### src/rtl/l2_arb_pkg.sv
// Shared types and constants for the L2 port arbiter.
package l2_arb_pkg;

  // Arbiter FSM states: free, owned for a plain access, locked after a write-back.
  typedef enum logic [2:0] {
    IDLE   = 3'd0,
    OWN_I  = 3'd1,
    OWN_D  = 3'd2,
    LOCK_I = 3'd3,
    LOCK_D = 3'd4
  } arb_state_t;

  // Current owner of the L2 port (also exported as a debug output).
  typedef enum logic [1:0] {
    OWNER_NONE = 2'b00,
    OWNER_I    = 2'b01,
    OWNER_D    = 2'b10
  } owner_t;

  // Arbitration modes.
  localparam int ARB_RR      = 0;
  localparam int ARB_FIXED_D = 1;

  // Encoding of the last_grant register.
  localparam logic LG_I = 1'b0;
  localparam logic LG_D = 1'b1;

  // Default cache line geometry.
  localparam int BLOCKS_DEF = 4;
  typedef logic [BLOCKS_DEF*32-1:0] line_block_t;

endpackage

### src/rtl/l2_arb_pick.sv
// Combinational winner selection used while the L2 port is free.
module l2_arb_pick
  import l2_arb_pkg::*;
(
  input  logic   i_req,
  input  logic   d_req,
  input  logic   last_grant,
  input  logic   mode,
  output owner_t winner
);

  // Sole requester wins; on a conflict either D (fixed mode) or the side not served last.
  always_comb begin
    winner = OWNER_NONE;
    if (i_req && d_req) begin
      if (mode) begin
        winner = OWNER_D;
      end else if (last_grant == LG_D) begin
        winner = OWNER_I;
      end else begin
        winner = OWNER_D;
      end
    end else if (i_req) begin
      winner = OWNER_I;
    end else if (d_req) begin
      winner = OWNER_D;
    end else begin
      winner = OWNER_NONE;
    end
  end

endmodule

### src/rtl/l2_port_arbiter.sv
// Shares one L2 port between the I-cache and D-cache miss engines.
// The granted cache is forwarded with no added latency; a write-back keeps
// the port locked so the following refill cannot be interleaved.
module l2_port_arbiter
  import l2_arb_pkg::*;
#(
  parameter int BLOCKS      = 4,
  parameter int ARB_MODE    = 0,
  parameter int HOLD_CYCLES = 2
) (
  input  logic                clock,
  input  logic                reset,
  input  logic                i_mem_req,
  input  logic                i_mem_we,
  input  logic [31:0]         i_mem_addr,
  input  logic [BLOCKS*32-1:0] i_mem_write_block,
  output logic [BLOCKS*32-1:0] i_mem_read_block,
  output logic                i_mem_miss,
  input  logic                d_mem_req,
  input  logic                d_mem_we,
  input  logic [31:0]         d_mem_addr,
  input  logic [BLOCKS*32-1:0] d_mem_write_block,
  output logic [BLOCKS*32-1:0] d_mem_read_block,
  output logic                d_mem_miss,
  output logic                l2_req,
  output logic                l2_we,
  output logic [31:0]         l2_addr,
  output logic [BLOCKS*32-1:0] l2_write_block,
  input  logic [BLOCKS*32-1:0] l2_read_block,
  input  logic                l2_miss,
  output logic [1:0]          owner,
  output logic [31:0]         conflict_cnt
);

  localparam int HOLD_W = (HOLD_CYCLES < 2) ? 1 : $clog2(HOLD_CYCLES + 1);
  localparam logic [HOLD_W-1:0] HOLD_LIMIT = HOLD_W'(HOLD_CYCLES);
  localparam logic MODE_BIT = (ARB_MODE == ARB_FIXED_D) ? 1'b1 : 1'b0;

  arb_state_t        state_r, state_n;
  logic              last_grant_r, last_grant_n;
  logic [HOLD_W-1:0] hold_r, hold_n;
  logic [HOLD_W-1:0] hold_inc_s;
  logic [31:0]       conflict_r;

  owner_t winner_s;
  owner_t owner_s;
  logic   own_req_s;
  logic   own_we_s;
  logic   is_lock_s;
  logic   own_grant_s;
  arb_state_t own_state_s;
  arb_state_t lock_state_s;

  l2_arb_pick u_pick (
    .i_req      (i_mem_req),
    .d_req      (d_mem_req),
    .last_grant (last_grant_r),
    .mode       (MODE_BIT),
    .winner     (winner_s)
  );

  // Effective owner: the free-port winner acts in the same cycle; nothing is owned in reset.
  always_comb begin
    owner_s = OWNER_NONE;
    if (!reset) begin
      owner_s = OWNER_NONE;
    end else begin
      case (state_r)
        IDLE:          owner_s = winner_s;
        OWN_I, LOCK_I: owner_s = OWNER_I;
        OWN_D, LOCK_D: owner_s = OWNER_D;
        default:       owner_s = OWNER_NONE;
      endcase
    end
  end

  // Forward the owner's request to L2 and generate both stall signals.
  always_comb begin
    l2_req         = 1'b0;
    l2_we          = 1'b0;
    l2_addr        = 32'h0000_0000;
    l2_write_block = '0;
    i_mem_miss     = 1'b0;
    d_mem_miss     = 1'b0;
    own_req_s      = 1'b0;
    own_we_s       = 1'b0;
    case (owner_s)
      OWNER_I: begin
        l2_req         = i_mem_req;
        l2_we          = i_mem_we;
        l2_addr        = i_mem_addr;
        l2_write_block = i_mem_write_block;
        i_mem_miss     = l2_miss;
        d_mem_miss     = d_mem_req;
        own_req_s      = i_mem_req;
        own_we_s       = i_mem_we;
      end
      OWNER_D: begin
        l2_req         = d_mem_req;
        l2_we          = d_mem_we;
        l2_addr        = d_mem_addr;
        l2_write_block = d_mem_write_block;
        i_mem_miss     = i_mem_req;
        d_mem_miss     = l2_miss;
        own_req_s      = d_mem_req;
        own_we_s       = d_mem_we;
      end
      default: begin
        l2_req     = 1'b0;
        i_mem_miss = 1'b0;
        d_mem_miss = 1'b0;
      end
    endcase
  end

  assign i_mem_read_block = l2_read_block;
  assign d_mem_read_block = l2_read_block;
  assign owner            = owner_s;
  assign conflict_cnt     = conflict_r;
  assign hold_inc_s       = hold_r + {{(HOLD_W-1){1'b0}}, 1'b1};

  // Per-owner helper values used by the next-state logic.
  always_comb begin
    is_lock_s    = (state_r == LOCK_I) || (state_r == LOCK_D);
    own_grant_s  = (owner_s == OWNER_D) ? LG_D : LG_I;
    own_state_s  = (owner_s == OWNER_D) ? OWN_D : OWN_I;
    lock_state_s = (owner_s == OWNER_D) ? LOCK_D : LOCK_I;
  end

  // Next-state logic: completion, write-back lock, idle-owner hold timeout.
  always_comb begin
    state_n      = state_r;
    last_grant_n = last_grant_r;
    hold_n       = hold_r;
    if (owner_s == OWNER_NONE) begin
      state_n = IDLE;
      hold_n  = '0;
    end else if (!own_req_s) begin
      if (is_lock_s) begin
        if (hold_inc_s >= HOLD_LIMIT) begin
          state_n      = IDLE;
          last_grant_n = own_grant_s;
          hold_n       = '0;
        end else begin
          hold_n = hold_inc_s;
        end
      end else begin
        state_n = IDLE;
        hold_n  = '0;
      end
    end else if (!l2_miss) begin
      if (own_we_s) begin
        state_n = lock_state_s;
        hold_n  = '0;
      end else begin
        state_n      = IDLE;
        last_grant_n = own_grant_s;
        hold_n       = '0;
      end
    end else begin
      if (state_r == IDLE) begin
        state_n = own_state_s;
      end else begin
        state_n = state_r;
      end
      hold_n = '0;
    end
  end

  // FSM state, fairness pointer and hold counter registers.
  always_ff @(posedge clock or negedge reset) begin
    if (!reset) begin
      state_r      <= IDLE;
      last_grant_r <= LG_D;
      hold_r       <= '0;
    end else begin
      state_r      <= state_n;
      last_grant_r <= last_grant_n;
      hold_r       <= hold_n;
    end
  end

  // Saturating count of cycles where both caches request at once.
  always_ff @(posedge clock or negedge reset) begin
    if (!reset) begin
      conflict_r <= 32'h0000_0000;
    end else if (i_mem_req && d_mem_req && (conflict_r != 32'hFFFF_FFFF)) begin
      conflict_r <= conflict_r + 32'h0000_0001;
    end else begin
      conflict_r <= conflict_r;
    end
  end

endmodule

### config.mk
export PLATFORM = asap7
export DESIGN_NAME = l2_port_arbiter
export DESIGN_NICKNAME = d
export VERILOG_FILES = /design/src/rtl/l2_arb_pkg.sv /design/src/rtl/l2_arb_pick.sv /design/src/rtl/l2_port_arbiter.sv
export SDC_FILE = /design/constraint.sdc
export NUM_CORES = 1
export LEC_CHECK = 0
export BUFFER_PORTS_ARGS = -buffer_cell BUFx2_ASAP7_75t_R
export CAP_MARGIN = 25
export CORE_AREA = 1 1 30.2 30.4
export CORNER = BC
export CTS_CLUSTER_SIZE = 20
export DETAILED_ROUTE_END_ITERATION = 16
export DIE_AREA = 0 0 31.2 31.4
export PLACE_DENSITY = 0.4
export SLEW_MARGIN = 20
export SYNTH_ARGS = -nofsm -noshare
export SYNTH_HDL_FRONTEND = slang
export SYNTH_SLANG_ARGS = --single-unit
### constraint.sdc
# times in ps, capacitances in fF
create_clock -name clock -period 660 [get_ports clock]
set_input_delay 66 -clock clock [delete_from_list [all_inputs] [get_ports clock]]
set_output_delay 66 -clock clock [all_outputs]
set_load 1 [all_outputs]
* Word level (Yosys, flattened, before mapping)
Index checks and enable logic that the tools add are counted.
Word-level totals: output and inout bits 454, register bits after elaboration 38
Operators by class: add/sub/neg operators 2, muxes and demuxes 31, equal/unequal tests 11, bitwise gates (word level) 1, magnitude comparators 1, reduce and logical (&&, ||, !) cells 11
Operators by type and width (number):
- case mux 128 bit (2 select lines) | 1
- case mux 32 bit (2 select lines) | 1
- adder 32 x 1 -> 32 bit, second input constant | 1
- != test 32 bit, second input constant | 1
- 2-to-1 mux 3 bit | 8
- 2-to-1 mux 2 bit | 10
- != test 4 x 2 -> 1 bit, second input constant | 2
- case mux 1 bit (2 select lines) | 4
- equality test 3 x 2 -> 1 bit, second input constant | 2
- 2-to-1 mux 1 bit | 6
- case mux 2 bit (3 select lines) | 1
- AND reduction 5 bit | 1
- != test 2 bit, second input constant | 2
- nonzero test 2 bit | 2
- OR reduction 2 bit | 2
- equality test 3 x 1 -> 1 bit, second input constant | 1
- equality test 3 bit, second input constant | 1
- logical NOT 3 bit | 1
- adder 2 x 1 -> 2 bit, second input constant | 1
- equality test 2 x 1 -> 1 bit, second input constant | 1
- equality test 2 bit, second input constant | 1
- >= comparator 2 bit, second input constant | 1
- logical AND 1 bit | 2
- logical NOT 2 bit | 1
- other kinds (3) | 3

* Depth between registers and ports, before layout
Gate-level depths: netlist of run 1.
depth in word-level cells 11, gate-level depth with buffers 8, mapped depth without buffers 7

* Modules after synthesis
A second synthesis of run 1 with hierarchy kept.
Second synthesis, totals: cells, all modules 689, area, all modules 72.594 µm²
Modules (own cells, without submodules):
- l2_port_arbiter | sequential area each 14.026 µm², cells an instance 683, area an instance 72.054 µm², times used 1
- l2_arb_pick | sequential area each 0.000 µm², cells an instance 6, area an instance 0.539 µm², times used 1

* Least setup slack after synthesis of run 1
Ideal clock, no wire load.
path type input port to output port, start input port reset, end output port l2_write_block[100], slack 400.5 ps, stages on the path 6, data arrival time 193.5 ps, data required time 594.0 ps, cells stage by stage OA211x2 > OA31x2 > OA21x2 > BUFx2 > BUFx2 > AO22x1
Between the ends: longest elaborated chain between the ends 3
Ends and longest elaborated chain:
- from (decl) | RTL line l2_port_arbiter.sv:12 | input logic reset,
- 2-to-1 mux 2 bit (*) | RTL line l2_port_arbiter.sv:65 | if (!reset) begin
- equality test 2 bit / equality test 2 x 1 -> 1 bit (equally long branches) | RTL line l2_port_arbiter.sv:87 | case (owner_s)
- case mux 128 bit (2 select lines) (*) | RTL line l2_port_arbiter.sv:87
- to (decl) | RTL line l2_port_arbiter.sv:28 | output logic [BLOCKS*32-1:0] l2_write_block,
Every way passes the cells marked *; elsewhere a longest branch is shown, timed or not.

* Worst setup path after layout of run 1
start input port reset, end output port l2_write_block[56]
Same word-level chain as after synthesis.

==> results of run 1 <==
## per-stage QoR
| step | area (um2) | power [mW] | worst slack (ps) | util |
|---|---|---|---|---|
| 2_1_floorplan | 74.8 | 0.300 | 401 | - |
| 5_1_grt | 101 | 0.548 | 177 | 0.119 |
| 4_1_cts | 101 | 0.532 | 202 | 0.119 |
| 6_report | 101 | 0.518 | 187 | 0.119 |
| 3_3_place_gp | 99.9 | 0.458 | 205 | 0.117 |
| 3_5_place_dp | 99.9 | 0.458 | 203 | 0.117 |
## logic make-up (layout without fill, tap and decap cells)
logic type	after synthesis	in the layout	synth area share
AOI/OAI and AO/OA	202	202	0.356
xor gates and xnor gates	16	16	0.0354
buffers and inverters	335	576	0.318
DFF	37	37	0.192
other	1	37	0.000597
and+or+nand+nor	74	74	0.0992
## sequential cells by signal (all words and copies together) (netlist names)
name,count
hold_r,1
state_r,3
last_grant_r,1
conflict_cnt,32
## critical path: cells and delay by family
kind,cells,cell delay [ps]
AO/OA/AOI/OAI,4,170
buffers and inverters,3,114
## where the power goes
| group | leakage, nW | internal, mW | switching [mW] | total, mW |
|---|---|---|---|---|
| logic | 46.4 | 0.170 | 0.166 | 0.336 |
| clock network | 0.940 | 0.0371 | 0.0344 | 0.0715 |
| registers | 4.36 | 0.0930 | 0.0176 | 0.111 |
| total | 51.7 | 0.300 | 0.219 | 0.518 |
## how the worst min path moves through the flow
stage                             to        startpoint  cells past startpoint
floorplan           conflict_cnt[31]  conflict_cnt[31]                      1
global placement    conflict_cnt[31]  conflict_cnt[31]                      1
detailed placement  conflict_cnt[31]  conflict_cnt[31]                      1
CTS                 conflict_cnt[31]  conflict_cnt[31]                      1
global route        conflict_cnt[31]  conflict_cnt[31]                      1
finish              conflict_cnt[31]  conflict_cnt[31]                      1
## layer usage
metal | GRT usage | vias up
M1 | - | 2614
M2 | 0.134 | 4089
M3 | 0.106 | 867
M4 | 0.0774 | 557
M5 | 0.0554 | 158
M6 | 0.0146 | 18
M7 | 0 | -
## synthesized netlist by cell type, types with 7 or more instances
cell type	count	share of area
NOR2x1	13	0.016
AND2x2	10	0.012
OA21x2	9	0.013
BUFx2	295	0.29
AO21x1	8	0.0096
AO22x1	161	0.29
DFFASRHQNx1	37	0.19
AOI21x1	7	0.011
XNOR2x2	14	0.031
INVx1	40	0.024
## layout make-up
cell class / count / area, um2 / share of cell area
clock buffer: 5 / 0.875 / 0.00866
inverter: 40 / 1.75 / 0.0173
sequential: 37 / 14.0 / 0.139
multi-input combinational: 292 / 35.9 / 0.356
tap: 271 / 7.90 / 0.0782
tie: 37 / 1.62 / 0.0160
timing repair buffer: 528 / 38.7 / 0.383
clock inverter: 3 / 0.248 / 0.00245
==> results.ini, run 1 <==
[sta]
rsz0062_at_grt = false
period_share = 0.717
hold_violations = 0
max_freq_mhz = 2110
setup_tns_ps = 0
hold_ws_ps = 42.8
slew_violations = 0
setup_viol = 0
max_slew_margin = 0.283
clock-skew-final_ps = 2.74
tightest_slew_ps = 230
min_period_ps = 473

[floorplan]
core-area_um2 = 850
dieArea_um2 = 980
die_y_um = 31.4
die_w_um = 31.2
initial_utilization = 0.0861
ios = 909
fp-row-count = 108

[critical_path]
start_kind = input pin
crit_fanout = 73
critPathRequiredTime_ps = 594
reg2reg_depth = 7
crit_path_top_delay_cell = OA21x2
cp_cell_sequence = BUFx2, OA211x2, OA31x2, OA21x2, BUFx6f, AO22x1, BUFx2
crit_end = l2_write_block[56]
crit_top_cell = BUFx2
crit_path_end_kind = primary output
r2r_start = state_r[0]
critPathKind = in -> out
startpoint = reset
reg2reg_slack_ps = 344
r2r_end = last_grant_r
max_stage_delay_ps = 56
cp_data_arrival_time_ps = 407

[cells_and_area]
n_antenna_cell = 0
fillers = 3424
final_cells = 1213
nets = 1396
final_cell_mix = 524 x BUFx2, 161 x AO22x1, 40 x INVx1, 37 x DFFASRHQNx1, 37 x TIEHIx1
drive_gt1_frac = 0.632
layout_commonest_cell = BUFx2
area_growth_pct = 37.9

[placement]
hpwlAfterDp_mm = 5.87
io_buffers = 524
place_inst = 1205
gp_congestion = 0.655

[global_route]
grt_max_degree = 81
grt_use_total = 0.0748
grt_pass1_wl_mm = 7.92
grt_pass1_vias = 7761
grt_overflow = 0

[yosys]
synth-seq-area-share = 0.192
synth_area_per_cell_um2 = 0.110
ys_warn_count = 1
ys_ff_latch = 37
netlist_instances = 665
syn_area_um2 = 73.2
async_reset_ff_frac = 1.00
synth.distinct_cells = 32
synth_flop_cell = DFFASRHQNx1

[clock_tree]
clock_sinks = 37
numCtsBuffers = 5
cts.reportedPaths.clkPinSlew_ps = 13
clk_latency_ps = 37
clockRootBuffer = BUFx8
cts_hold_buffers = 0
tritoncts = done
cts_buffer_depth = 2
cts_resized = 0
htreeDepth = 2
post-cts-setup-buffer-count = 0

[detailed_routing]
highest_layer = M7
avgViaCountPerCell = 6.85
drt-total-wl_mm = 6.49
wl_m3_mm = 2.08
avgRoutedWirePerCell_um = 5.35
drc = 0
drt_iter0_drc = 78
m2Wirelength_mm = 2.07
dr_total_vias = 8303
drtAntennaViolNets = 0
dr_wl_m4_mm = 1.36
firstDrtPassIters = 3

[pwr]
ir_worst_vdd_uv = 1240
powerDensity_nw_per_um2 = 5130
leakagePower_nw = 51.7

[min_path]
hold_path_class = reg -> reg

[run]
drv_cap = 0

[run_status]
status = completed

Power figures use the tool's default switching activity.
==> inputs of run 2 (changes only) <==
==> constraint.sdc (replaced) <==
# times in ps, capacitances in fF
create_clock -name clock -period 483 [get_ports clock]
set_input_delay 48.3 -clock clock [delete_from_list [all_inputs] [get_ports clock]]
set_output_delay 48.3 -clock clock [all_outputs]
set_load 1 [all_outputs]
==> run 2 against run 1 <==
  * Sequential power up 36%
  * Utilization about the same
  * Final cell count about the same
  * Via count up 2.5%
  * Setup slack worse by 130 ps
  * Total power up 37%
  * Register-to-register slack worse by 170 ps
  * Clock power up 41%
  * Non-clock buffer count up 2
  * Routed wire length up 8.2%
  * Combinational power up 36%
  * Global-route usage up 0.60 points
  * Critical endpoint is now l2_addr[23]
  * Largest power group unchanged
  * Highest routed layer unchanged
==> results.ini, run 2 (same netlist as run 1, synthesis figures left out) <==
[run_status]
status = completed  ; unchanged

[detailed_routing]
dr_wl_m4_mm = 1.33  ; was 1.36 mm
drt-total-wl_mm = 7.03  ; was 6.49 mm
wl_m3_mm = 2.42  ; was 2.08 mm
avgRoutedWirePerCell_um = 5.79  ; was 5.35 um
m2Wirelength_mm = 2.43  ; was 2.07 mm
drtAntennaViolNets = 0  ; unchanged
drt_iter0_drc = 99  ; was 78
firstDrtPassIters = 3  ; unchanged
avgViaCountPerCell = 7.01  ; was 6.85
dr_total_vias = 8507  ; was 8303
drc = 0  ; unchanged

[clock_tree]
cts_buffer_depth = 2  ; unchanged
cts_resized = 0  ; unchanged
clock_sinks = 37  ; unchanged
clk_latency_ps = 39  ; was 37 ps
htreeDepth = 2  ; unchanged
tritoncts = done  ; unchanged
cts.reportedPaths.clkPinSlew_ps = 15  ; was 13 ps
clockRootBuffer = BUFx8  ; unchanged
numCtsBuffers = 5  ; unchanged
cts_hold_buffers = 0  ; unchanged
post-cts-setup-buffer-count = 0  ; unchanged

[cells_and_area]
n_antenna_cell = 0  ; unchanged
area_growth_pct = 38.2  ; was 37.9%
nets = 1398  ; was 1396
final_area_um2 = 101  ; about the same
final_cell_mix = 524 x BUFx2, 161 x AO22x1, 40 x INVx1, 37 x DFFASRHQNx1, 37 x TIEHIx1  ; unchanged
drive_gt1_frac = 0.632  ; about the same
layout_commonest_cell = BUFx2  ; unchanged
final_cells = 1214  ; was 1213
largest_reg_flops = 32  ; unchanged
utilization = 0.119  ; about the same

[critical_path]
r2r_end = state_r[2]  ; was last_grant_r
max_stage_delay_ps = 57  ; was 56 ps
r2r_start = state_r[2]  ; was state_r[0]
reg2reg_slack_ps = 173  ; was 344 ps
cp_data_arrival_time_ps = 378  ; was 407 ps
critPathRequiredTime_ps = 435  ; was 594 ps
crit_top_cell = BUFx2  ; unchanged
reg2reg_depth = 7  ; unchanged
path_buf_inv = 4  ; was 3
crit_path_top_delay_cell = AO32x2  ; was OA21x2
startpoint = reset  ; unchanged
cp_cell_sequence = BUFx2, BUFx3, AND4x1, AO32x2, BUFx6f, AO22x1, BUFx2  ; was BUFx2, OA211x2, OA31x2, OA21x2, BUFx6f, AO22x1, BUFx2
crit_path_end_kind = primary output  ; unchanged
cp_top_family = compound AO/OA/AOI/OAI gates  ; unchanged
critPathKind = in -> out  ; unchanged
start_kind = input pin  ; unchanged
crit_fanout = 66  ; was 73

[placement]
gp_congestion = 0.613  ; was 0.655
hpwlAfterDp_mm = 6.35  ; was 5.87 mm
place_area_um2 = 100  ; was 99.9 um2
io_buffers = 524  ; unchanged
dp_worst_setup_slack_ps = 112  ; was 203 ps
place_inst = 1207  ; was 1205

[global_route]
grt_max_degree = 71  ; was 81
grt_use_total = 0.0808  ; was 0.0748
grt_overflow = 0  ; unchanged
grt_pass1_wl_mm = 8.40  ; was 7.92 mm
grt_pass1_vias = 7715  ; was 7761

[sta]
max_slew_margin = 0.302  ; was 0.283
setup_slack_ps = 56.9  ; was 187 ps
max_freq_mhz = 2350
setup_tns_ps = 0  ; unchanged
hold_ws_ps = 29.0  ; was 42.8 ps
tightest_slew_ps = 223  ; was 230 ps
slew_violations = 0  ; unchanged
period_share = 0.882
setup_viol = 0  ; unchanged
rsz0062_at_grt = false  ; unchanged
min_period_ps = 426
hold_violations = 0  ; unchanged
clock-skew-final_ps = 3.47  ; was 2.74 ps

[floorplan]
dieArea_um2 = 980  ; unchanged
die_w_um = 31.2  ; unchanged
initial_utilization = 0.0861  ; unchanged
fp-row-count = 108  ; unchanged
die_y_um = 31.4  ; unchanged
ios = 909  ; unchanged
core-area_um2 = 850  ; unchanged

[pwr]
total_power_mw = 0.709  ; was 0.518 mW
ir_worst_vdd_uv = 1570  ; was 1240 uV
powerDensity_nw_per_um2 = 7010  ; was 5130 nW/um2
leakagePower_nw = 51.9  ; was 51.7 nW

[min_path]
hold_path_class = in -> reg  ; was reg -> reg
hold_end = state_r[2]  ; was conflict_cnt[31]
min_from = d_mem_we  ; was conflict_cnt[31]
hold-path-cell-count = 2  ; was 1

[run]
drv_cap = 0  ; unchanged

[run 2: changes by cell type in the layout (fill, tap and decap cells not counted)]
cell	previous run	this run
BUFx3	2	4
INVx3	2	0
BUFx8	5	6
INVx4	0	1
INVx5	1	0
[run 2: worst register-to-register path: cells and delay by family, from the launching register on]
family / cells / stage delay, ps
DFF: 1 / 58
and+or+nand+nor: 1 / 25
AOI/OAI and AO/OA: 5 / 153
buffers and inverters: 1 / 61
[run 2: final cells by class]
| cell class | instances | area (um2) |
|---|---|---|
| Fill cell | 3503 | 749 |
| Timing Repair Buffer | 530 | 38.8 |
| Multi-Input combinational cell | 292 | 35.9 |
| Sequential cell | 37 | 14.0 |
| Tap cell | 271 | 7.90 |
| Inverter | 40 | 1.75 |
| Tie cell | 37 | 1.62 |
| Clock buffer | 6 | 1.05 |
| Clock inverter | 1 | 0.0875 |
[run 2: worst max path at each step]
| stage | to | slack, ps | cells past startpoint |
|---|---|---|---|
| global route | l2_write_block[48] | 44 | 6 |
| finish | l2_addr[23] | 57 | 7 |
| global placement | l2_write_block[72] | 112 | 7 |
| floorplan | conflict_cnt[19] | 245 | 6 |
| detailed placement | l2_addr[27] | 112 | 7 |
| CTS | l2_write_block[48] | 76 | 6 |
[run 2: where the power goes]
group / switching [mW] / internal, mW / total [mW]
registers: 0.0241 / 0.127 / 0.151
logic: 0.225 / 0.233 / 0.457
clock network: 0.0435 / 0.0574 / 0.101
total: 0.292 / 0.417 / 0.709
[run 2: layer usage]
layer,GRT usage,part of all wire
M7,0,0.00014
M6,0.0128,0.015
M5,0.0474,0.11
M4,0.0744,0.19
M3,0.123,0.34
M2,0.156,0.35
==> inputs of run 3 (changes only) <==
--- a/config.mk
+++ b/config.mk
@@ -13,6 +13,7 @@
 export DETAILED_ROUTE_END_ITERATION = 16
 export DIE_AREA = 0 0 31.2 31.4
 export PLACE_DENSITY = 0.4
+export RECOVER_POWER = 50
 export SLEW_MARGIN = 20
 export SYNTH_ARGS = -nofsm -noshare
 export SYNTH_HDL_FRONTEND = slang
==> run 3 against run 2 <==
  * Sequential share of layout area barely moved
  * Cell area hardly changed
  * Via count did not move
  * Setup slack lost 19 ps
  * Worst hold slack unchanged
  * Maximum frequency is 4.2% lower
  * Sequential cell count did not move
  * Sequential power barely moved
  * Critical endpoint unchanged
==> results.ini, run 3 (same netlist as run 1, synthesis figures left out) <==
[run_status]
status = completed  ; unchanged

[sta]
min_period_ps = 445  ; was 426 ps
setup_tns_ps = 0  ; unchanged
clock-skew-final_ps = 3.47  ; unchanged
period_share = 0.921  ; was 0.882
max_slew_margin = 0.302  ; about the same
setup_viol = 0  ; unchanged
slew_violations = 0  ; unchanged
tightest_slew_ps = 223  ; about the same
max_freq_mhz = 2250  ; was 2350 MHz
rsz0062_at_grt = false  ; unchanged
hold_violations = 0  ; unchanged
hold_ws_ps = 29.0  ; unchanged

[critical_path]
crit_end = l2_addr[23]  ; unchanged
r2r_end = state_r[2]  ; unchanged
reg2reg_depth = 7  ; unchanged
start_kind = input pin  ; unchanged
crit_fanout = 66  ; unchanged
crit_path_end_kind = primary output  ; unchanged
reg2reg_slack_ps = 173  ; about the same
critPathRequiredTime_ps = 435  ; about the same
startpoint = reset  ; unchanged
cp_data_arrival_time_ps = 397  ; was 378 ps
critPathKind = in -> out  ; unchanged
r2r_start = state_r[2]  ; unchanged

[cells_and_area]
drive_gt1_frac = 0.632  ; unchanged
largest_reg_flops = 32  ; unchanged
multi_input_area_um2 = 35.9  ; unchanged
n_antenna_cell = 0  ; unchanged
final-seq-area_um2 = 14.0  ; unchanged
layout_commonest_cell = BUFx2  ; unchanged
nets = 1398  ; unchanged
final_cell_mix = 525 x BUFx2, 161 x AO22x1, 40 x INVx1, 37 x DFFASRHQNx1, 37 x TIEHIx1  ; was 524 x BUFx2, 161 x AO22x1, 40 x INVx1, 37 x DFFASRHQNx1, 37 x TIEHIx1
fillers = 3504  ; was 3503
final_cells = 1214  ; unchanged
final_area_um2 = 101  ; about the same
area_growth_pct = 38.2  ; about the same

[placement]
place_inst = 1207  ; unchanged
io_buffers = 524  ; unchanged
place_area_um2 = 100  ; unchanged
hpwlAfterDp_mm = 6.35  ; unchanged
gp_congestion = 0.613  ; unchanged

[floorplan]
initial_utilization = 0.0861  ; unchanged
fp-row-count = 108  ; unchanged
die_y_um = 31.4  ; unchanged
core-area_um2 = 850  ; unchanged
ios = 909  ; unchanged
die_w_um = 31.2  ; unchanged
dieArea_um2 = 980  ; unchanged

[detailed_routing]
avgViaCountPerCell = 7.01  ; unchanged
firstDrtPassIters = 3  ; unchanged
drc = 0  ; unchanged
dr_total_vias = 8507  ; unchanged
drt_iter0_drc = 99  ; unchanged
drtAntennaViolNets = 0  ; unchanged
avgRoutedWirePerCell_um = 5.79  ; unchanged
drt-total-wl_mm = 7.03  ; unchanged

[global_route]
grt_max_degree = 71  ; unchanged
top_usage_layer = M2  ; unchanged
grt_pass1_wl_mm = 8.40  ; unchanged
global_route.usage.m2 = 0.156  ; unchanged
grt_pass1_vias = 7715  ; unchanged
grt_overflow = 0  ; unchanged
grt_use_total = 0.0808  ; unchanged
m4_usage = 0.0744  ; unchanged
use_m3 = 0.123  ; unchanged

[clock_tree]
numCtsBuffers = 5  ; unchanged
cts_hold_buffers = 0  ; unchanged
tritoncts = done  ; unchanged
htreeDepth = 2  ; unchanged
cts_buffer_depth = 2  ; unchanged
clk_latency_ps = 39  ; about the same
post-cts-setup-buffer-count = 0  ; unchanged
cts.reportedPaths.clkPinSlew_ps = 15  ; about the same
cts_resized = 0  ; unchanged
clockRootBuffer = BUFx8  ; unchanged
clock_sinks = 37  ; unchanged

[pwr]
leakagePower_nw = 51.8  ; was 51.9 nW
ir_worst_vdd_uv = 1570  ; about the same
powerDensity_nw_per_um2 = 7010  ; about the same
total_power_mw = 0.709  ; about the same

[run]
drv_cap = 0  ; unchanged

[min_path]
hold_path_class = in -> reg  ; unchanged

run 3: worst min-delay path by stage:
stage                     start          endpoint  slack (ps)  cells past startpoint
2_1_floorplan             reset      last_grant_r          23                      0
3_3_place_gp   conflict_cnt[31]  conflict_cnt[31]          42                      1
3_5_place_dp   conflict_cnt[31]  conflict_cnt[31]          42                      1
4_1_cts                d_mem_we        state_r[2]          29                      2
5_1_grt                d_mem_we        state_r[2]          29                      2
6_report               d_mem_we        state_r[2]          29                      2
run 3: layout make-up:
| cell class | count | area share |
|---|---|---|
| sequential | 37 | 0.139 |
| timing repair buffer | 530 | 0.384 |
| clock buffer | 6 | 0.0104 |
| inverter | 40 | 0.0173 |
| tie | 37 | 0.0160 |
| multi-input combinational | 292 | 0.355 |
| tap | 271 | 0.0781 |
| clock inverter | 1 | 0.000865 |
run 3: critical path, stage by stage:
cell,delay [ps]
BUFx2,14
BUFx2,54
AND4x1,32
AO32x2,57
BUFx6f,32
AO22x1,57
BUFx2,19
run 3: metal layers:
layer  up-vias  wire [um]
M2        4273       2430
M7           -          1
M5         158        742
M3         895       2420
M1        2616          -
M6          10        106
M4         555       1330
run 3: report_power, final:
group          total (mW)  internal, mW  switching, mW
Combinational       0.457         0.233          0.225
Clock               0.101        0.0574         0.0435
Sequential          0.151         0.127         0.0241
run 3: through the flow:
stage / util / setup WS (ps)
global placement: 0.118 / 112
detailed placement: 0.118 / 112
global route: 0.119 / 43.1
CTS: 0.119 / 75.8
floorplan: - / 245
finish: 0.119 / 38.1
